**config.mk**
```make
export PLATFORM = asap7
export DESIGN_NAME = countdown_timer
export DESIGN_NICKNAME = d
export VERILOG_FILES = /design/src/rtl/countdown_timer.sv
export SDC_FILE = /design/constraint.sdc
export NUM_CORES = 1
export LEC_CHECK = 0
export BUFFER_PORTS_ARGS = -buffer_cell BUFx2_ASAP7_75t_R
export CAP_MARGIN = 20
export CELL_PAD_IN_SITES_DETAIL_PLACEMENT = 0
export CELL_PAD_IN_SITES_GLOBAL_PLACEMENT = 2
export CORE_UTILIZATION = 30
export CORNER = WC
export CTS_CLUSTER_DIAMETER = 40
export DETAILED_ROUTE_END_ITERATION = 8
export HOLD_SLACK_MARGIN = 2.0
export PLACE_DENSITY = 0.74
export SLEW_MARGIN = 20
export SYNTH_ARGS = -nofsm -noshare
export SYNTH_HDL_FRONTEND = slang
export SYNTH_SLANG_ARGS = --single-unit
export TNS_END_PERCENT = 20
```
**constraint.sdc**
```tcl
# times in ps, capacitances in fF
create_clock -name clk -period 460 [get_ports clk]
set_input_delay 46 -clock clk [delete_from_list [all_inputs] [get_ports clk]]
set_output_delay 46 -clock clk [all_outputs]
set_load 5 [all_outputs]
```
**src/rtl/countdown_timer.sv**
```systemverilog
// Loadable BCD countdown timer driven by a period strobe.
// Start/pause/clear control with registered run/expire status.
module countdown_timer #(
    parameter int DIGITS         = 4,
    parameter int TICKS_PER_UNIT = 10
) (
    input  logic                  clk,
    input  logic                  rst,
    input  logic                  tick,
    input  logic                  load,
    input  logic [4*DIGITS-1:0]   load_bcd,
    input  logic                  start,
    input  logic                  pause,
    input  logic                  clear,
    output logic [4*DIGITS-1:0]   count_bcd,
    output logic                  running,
    output logic                  paused,
    output logic                  expired,
    output logic                  done
);

    localparam int W  = 4 * DIGITS;
    localparam int PW = (TICKS_PER_UNIT > 1) ? $clog2(TICKS_PER_UNIT) : 1;
    localparam logic [PW-1:0] PRE_MAX = PW'(TICKS_PER_UNIT - 1);

    typedef enum logic [1:0] {
        IDLE,
        RUN,
        PAUSE,
        EXPIRED
    } state_t;

    state_t        state;
    logic [W-1:0]  count;
    logic [PW-1:0] pre;
    logic          tick_q;
    logic          done_pend;

    logic          acc;
    logic          cnt_zero;
    logic          cnt_one;
    logic          borrow;
    logic [W-1:0]  dec_val;
    logic [W-1:0]  load_val;

    assign acc       = tick & ~tick_q;
    assign cnt_zero  = (count == '0);
    assign cnt_one   = (count == W'(1));
    assign count_bcd = count;

    // Ripple-borrow BCD decrement of the current count
    always_comb begin
        dec_val = count;
        borrow  = 1'b1;
        for (int i = 0; i < DIGITS; i++) begin
            if (borrow) begin
                if (count[4*i +: 4] == 4'd0) begin
                    dec_val[4*i +: 4] = 4'd9;
                end else begin
                    dec_val[4*i +: 4] = count[4*i +: 4] - 4'd1;
                    borrow            = 1'b0;
                end
            end
        end
    end

    // Clamp each preset digit to 9
    always_comb begin
        load_val = load_bcd;
        for (int i = 0; i < DIGITS; i++) begin
            if (load_bcd[4*i +: 4] > 4'd9) begin
                load_val[4*i +: 4] = 4'd9;
            end
        end
    end

    // Control FSM, prescaler, count and registered status outputs
    always_ff @(posedge clk or posedge rst) begin
        if (rst) begin
            state     <= IDLE;
            count     <= '0;
            pre       <= '0;
            tick_q    <= 1'b0;
            done_pend <= 1'b0;
            running   <= 1'b0;
            paused    <= 1'b0;
            expired   <= 1'b0;
            done      <= 1'b0;
        end else begin
            tick_q    <= tick;
            running   <= (state == RUN);
            paused    <= (state == PAUSE);
            expired   <= (state == EXPIRED);
            done      <= done_pend;
            done_pend <= 1'b0;
            if (clear) begin
                state <= IDLE;
                count <= '0;
                pre   <= '0;
            end else if (load) begin
                state <= IDLE;
                count <= load_val;
                pre   <= '0;
            end else begin
                unique case (state)
                    IDLE: begin
                        if (start && !cnt_zero) begin
                            state <= RUN;
                            pre   <= '0;
                        end
                    end
                    RUN: begin
                        if (pause) begin
                            state <= PAUSE;
                        end else if (acc) begin
                            if (pre == PRE_MAX) begin
                                pre <= '0;
                                if (!cnt_zero) begin
                                    count <= dec_val;
                                end
                                if (cnt_one) begin
                                    state     <= EXPIRED;
                                    done_pend <= 1'b1;
                                end
                            end else begin
                                pre <= pre + PW'(1);
                            end
                        end
                    end
                    PAUSE: begin
                        if (start && !pause) begin
                            state <= RUN;
                        end
                    end
                    EXPIRED: begin
                        state <= EXPIRED;
                    end
                    default: begin
                        state <= IDLE;
                    end
                endcase
            end
        end
    end

endmodule

```
==> results_dict.tcl, run 1 <==
set metrics [dict create \
    grt_max_degree 29 \
    vias_per_cell 6.338 \
    syn_inst 237 \
    status "finished clean" \
    clk_pin_slew_ps 74 \
    grt.total_usage 0.05669 \
    whs_ps 10.67 \
    fin_ws_ps 27.33 \
    clock_latency_ps 76 \
    hold_class "input port to flip-flop" \
    gp_congestion 0.5607 \
    dr.pass1.iters 3 \
    fin_area_sq_um 37.60 \
    post-route-util 0.3872 \
    io_pins 43 \
    seq_power_share 0.339 \
    fin_nets 346 \
    combPwrFrac 0.450 \
    r2r_end "count_bcd[4]$_DFFE_PP0P_" \
    ant_nets 0 \
    htree_levels 1 \
    dieArea_sq_um 145.2 \
    dp_slack_ps 39.93 \
    synth_area_per_cell_sq_um 0.1278 \
    crit_type "flip-flop to flip-flop" \
    leakagePower_uw 0.3726 \
    startpoint "pre[2]$_DFFE_PP0P_" \
    cpPeakStageDelay_ps 109 \
    port_buffers 42 \
    tightestPinTransition_ps 186.1 \
    wl_per_cell_microns 1.728 \
    clock_path_buffers 2 \
    synth-seq-area-share 0.3503 \
    dpl_cell_area_sq_um 36.92 \
    path_cells "INVx2 > OR4x1 > OR5x1 > OAI21x1 > AO22x2" \
    wl_microns 681 \
    max_freq_ghz 2.311 \
    powerDensity_nw_per_um2 3489 \
    peakVddDrop_mv 1.141 \
    cts.sinks 28 \
    m3_length_microns 324 \
    reg2regPathDepth 5 \
    p_clk_frac 0.211 \
    p_switching_uw 52.25 \
    yosys_warnings 1 \
    syn2layout_area_growth_pct 24.11 \
    rows 36 \
    cts_setup_buffers 0 \
    wl_m4_microns 49 \
    post-route-min-period_ps 432.7 \
    rsz0062_at_grt "false" \
    synth-seq-cells 28 \
    drt_iter0_drc 51 \
    n_antenna_cell 0 \
    drc 0 \
    vias 2497 \
    max-cap-violations 0 \
    die_h_microns 12.05 \
    overflow 0 \
    switching_share 0.3982 \
    first_global_vias 2288 \
    crit_path_end_kind "flip-flop" \
    intPower_uw 78.58 \
    start_util 0.3120 \
    setup_viol 0 \
    cts_resized 0 \
    yosys_most_used_dff "DFFASRHQNx1" \
    relSlewSlack 0.4183 \
    cp.arrival_ps 486 \
    path_max_fanout 7 \
    async_flop_share 1.000 \
    setup_tns_ps 0 \
    fin_crit_sh 0.9406 \
    setup.worst_path.end "count_bcd[4]$_DFFE_PP0P_" \
    finalHoldViolations 0 \
    die_width_microns 12.05 \
    r2r_start "pre[2]$_DFFE_PP0P_" \
    worstSetupStartpointType "flip-flop" \
    cp.required_ps 513 \
    slew_viol_final 0 \
    layout-drive-gt1-share 0.3913 \
    final_common_cell "BUFx2" \
    root_buffer "BUFx2" \
    final_cell_mix "BUFx2, INVx1, DFFASRHQNx1, TIEHIx1, AO21x1" \
    coreArea_sq_um 97.10 \
    cts_made_buffers 3 \
    grt_pass1_wl_microns 1092 \
    synthDistinctLibCells 39 \
    clock_skew_ps 7.702 \
    syn_area_sq_um 30.30 \
    cp_slowest_cell "OR5x1" \
    m2Wirelength_microns 277 \
    cts_tree "done" \
    rrSetupSlack_ps 27 \
    dp_hpwl_microns 538.1 \
]
sequential cells by signal, indices dropped and copies added, names as in the netlist:
name / count
paused: 1
state: 2
tick_q: 1
running: 1
expired: 1
pre: 4
done_pend: 1
done: 1
count_bcd: 16
synth_stat cells, types with 4 or more instances:
| library cell | number | area [sq um] |
|---|---|---|
| INVx1 | 39 | 1.706 |
| DFFASRHQNx1 | 28 | 10.61 |
| AO21x1 | 21 | 1.837 |
| AND3x1 | 14 | 1.225 |
| AND2x2 | 12 | 1.050 |
| NAND2x1 | 12 | 1.050 |
| NOR2x1 | 12 | 1.050 |
| OA211x2 | 12 | 1.400 |
| OA21x2 | 11 | 1.123 |
| OR3x1 | 10 | 0.8748 |
| AOI21x1 | 7 | 0.8165 |
| AO221x1 | 6 | 0.8748 |
| AO32x1 | 6 | 0.6998 |
| BUFx2 | 5 | 0.3645 |
| BUFx6f | 4 | 0.5832 |
cells by family after synthesis:
logic type      share of synthesized area
flops                              0.3503
other cells                      0.001444
buf+inv                           0.09528
xor+xnor                          0.01059
simple gates                       0.2363
compound gates                     0.3061
critical path: cells and delay by family (launching register included):
family / cells / cell delay [ps]
simple gates: 2 / 173
buf+inv: 1 / 14
compound gates: 2 / 114
flops: 1 / 107
power by group through the flow:
stage | combinational [uW] | clock (uW) | sequential, uW
floorplan | 42.7 | 0 | 47.7
global placement | 59.0 | 0 | 45.6
detailed placement | 58.7 | 0 | 45.6
CTS | 59.2 | 28.5 | 44.5
global route | 62.1 | 30.5 | 44.8
finish | 59.1 | 27.7 | 44.4
how the worst min path moves through the flow:
stage / startpoint / endpoint / slack, ps / cells after the start
after floorplan: tick / tick_q$_DFF_PP0_ / 27 / 0
after global placement: tick / tick_q$_DFF_PP0_ / 56 / 1
after detailed placement: tick / tick_q$_DFF_PP0_ / 56 / 1
after CTS: rst / done$_DFF_PP0_ / 2 / 2
after global routing: tick / tick_q$_DFF_PP0_ / 4 / 3
final: tick / tick_q$_DFF_PP0_ / 11 / 3
per-stage QoR:
step	cells	total power (uW)
after floorplan	264	90.35
after global placement	386	104.6
after detailed placement	386	104.3
after CTS	393	132.2
after global routing	394	137.4
final	394	131.2
layout make-up:
cell class,count,area [sq um]
Clock buffer,4,0.3937
Fill cell,527,59.50
Inverter,40,1.779
Multi-Input combinational cell,157,16.75
Sequential cell,28,10.61
Tap cell,72,2.100
Tie cell,28,1.225
Timing Repair Buffer,65,4.739
per-layer routing:
| layer | vias up | share of wire | GRT usage |
|---|---|---|---|
| M1 | 973 | - | - |
| M2 | 1374 | 0.41 | 0.1389 |
| M3 | 125 | 0.48 | 0.1082 |
| M4 | 25 | 0.072 | 0.008960 |
| M5 | 0 | 0.044 | 0.02048 |
| M6 | 0 | 0 | 0 |
| M7 | - | 0 | 0 |
repair_timing:
item                       in CTS  in global routing
hold endpoints to repair        2                  4
hold buffers                    3                  1
setup endpoints to repair       0                  0
Power figures use the tool's default switching activity.
==> run 2: changes to the inputs <==
Settings changed: CORE_UTILIZATION 30 to 36, GPL_TIMING_DRIVEN set to 0, PLACE_DENSITY 0.74 to 0.85.
==> results_dict.tcl, run 2 (synthesized netlist as in run 1, its figures left out) <==
set metrics [dict create \
    clock_skew_ps 9.293 \
    cts_resized 0 \
    drt_iter0_drc 78 \
    syn2layout_area_growth_pct 24.06 \
    tightestPinTransition_ps 108.0 \
    cts_made_buffers 3 \
    clock_path_buffers 2 \
    cp.arrival_ps 510 \
    powerDensity_nw_per_um2 3485 \
    first_global_vias 2333 \
    crit_path_end_kind "flip-flop" \
    clock_latency_ps 80 \
    die_width_microns 11.17 \
    setup_tns_ps 0 \
    relSlewSlack 0.6625 \
    drc 0 \
    fin_crit_sh 0.9874 \
    coreArea_sq_um 81.31 \
    n_antenna_cell 0 \
    post-route-min-period_ps 454.2 \
    ant_nets 0 \
    fin_nets 342 \
    layout-drive-gt1-share 0.3836 \
    worstSetupStartpointType "flip-flop" \
    path_max_fanout 7 \
    gp_congestion 0.5342 \
    leakagePower_uw 0.3857 \
    final_common_cell "BUFx2" \
    wl_microns 682 \
    vias 2448 \
    finalHoldViolations 0 \
    slew_viol_final 0 \
    clk_pin_slew_ps 77 \
    cp.required_ps 516 \
    overflow 0 \
    dp_hpwl_microns 525.6 \
    hold_class "input port to flip-flop" \
    fin_area_sq_um 37.59 \
    grt.total_usage 0.06807 \
    htree_levels 1 \
    dpl_cell_area_sq_um 36.61 \
    largest_reg_flops 16 \
    crit_type "flip-flop to flip-flop" \
    rsz0062_at_grt "false" \
    setup_viol 0 \
    die_h_microns 11.17 \
    max_freq_ghz 2.202 \
    wl_per_cell_microns 1.776 \
    grt_pass1_wl_microns 1100 \
    dieArea_sq_um 124.8 \
    cts_tree "done" \
    rows 33 \
    final_cell_mix "BUFx2, INVx1, DFFASRHQNx1, TIEHIx1, AO21x1" \
    port_buffers 41 \
    vias_per_cell 6.375 \
    peakVddDrop_mv 1.051 \
    dr.pass1.iters 4 \
    cts.sinks 28 \
    max-cap-violations 0 \
    root_buffer "BUFx2" \
    io_pins 43 \
    post-route-util 0.4623 \
    start_util 0.3726 \
    grt_max_degree 16 \
    status "finished clean" \
]
[run 2: changes by cell type in the layout (fill, tap and decap cells not counted), sizes merged]
cell / previous run / this run
BUF: 69 / 65
[run 2: final timing paths]
check | startpoint | end | slack [ps] | cells past startpoint
max | count_bcd[3]$_DFFE_PP0P_ | count_bcd[8]$_DFFE_PP0P_ | 6 | 5
min | start | state[1]$_DFFE_PP0P_ | 9 | 3
max reg2reg | count_bcd[3]$_DFFE_PP0P_ | count_bcd[8]$_DFFE_PP0P_ | 6 | 5
min reg2reg | done_pend$_DFF_PP0_ | done$_DFF_PP0_ | 65 | 1
max in group asynchronous | rst | count_bcd[8]$_DFFE_PP0P_ | 335 | 5
min in group asynchronous | rst | tick_q$_DFF_PP0_ | 22 | 4
[run 2: what timing repair did]
action | in CTS | in global routing
gates cloned | 0 | 0
setup buffers | 1 | 1
endpoints found under the setup margin | 3 | 4
hold endpoints to repair | 15 | 1
hold buffers | 5 | 1
[run 2: critical path, cell delays in order (launching register included)]
cell and delay, ps:
DFFASRHQNx1 138, AND4x1 74, AND5x1 77, AND4x2 77, OR3x1 34, OA21x2 31
[run 2: area by class of cell]
class / count / area [sq um]
tie cells: 28 / 1.225
repair buffers: 50 / 3.776
inverters: 40 / 1.779
clock buffers: 4 / 0.3937
fillers: 480 / 43.73
plain buffers: 11 / 1.123
multi-input cells: 157 / 16.75
flip-flops and latches: 28 / 10.61
well taps: 66 / 1.925
[run 2: routing by layer]
layer,wire [microns],GRT usage
M3,320,0.1340
M6,0,0
M2,292,0.1607
M4,39,0.01526
M5,30,0.02192
M7,0,0
[run 2: metrics by stage]
stage	std cells	power, uW	worst slack, ps	hold slack [ps]
2_1_floorplan	264	90.35	36.23	27.14
4_1_cts	382	132.0	1.907	4.788
3_3_place_gp	371	102.7	8.606	55.90
5_1_grt	384	136.5	0.5770	4.799
6_report	384	131.0	5.816	9.093
3_5_place_dp	372	103.1	8.941	56.11
[run 2: report_power, final]
part           switching (uW)  internal (uW)
logic                    29.7           25.1
clock network            17.5           11.1
registers                5.35           41.9
total                    52.6           78.1
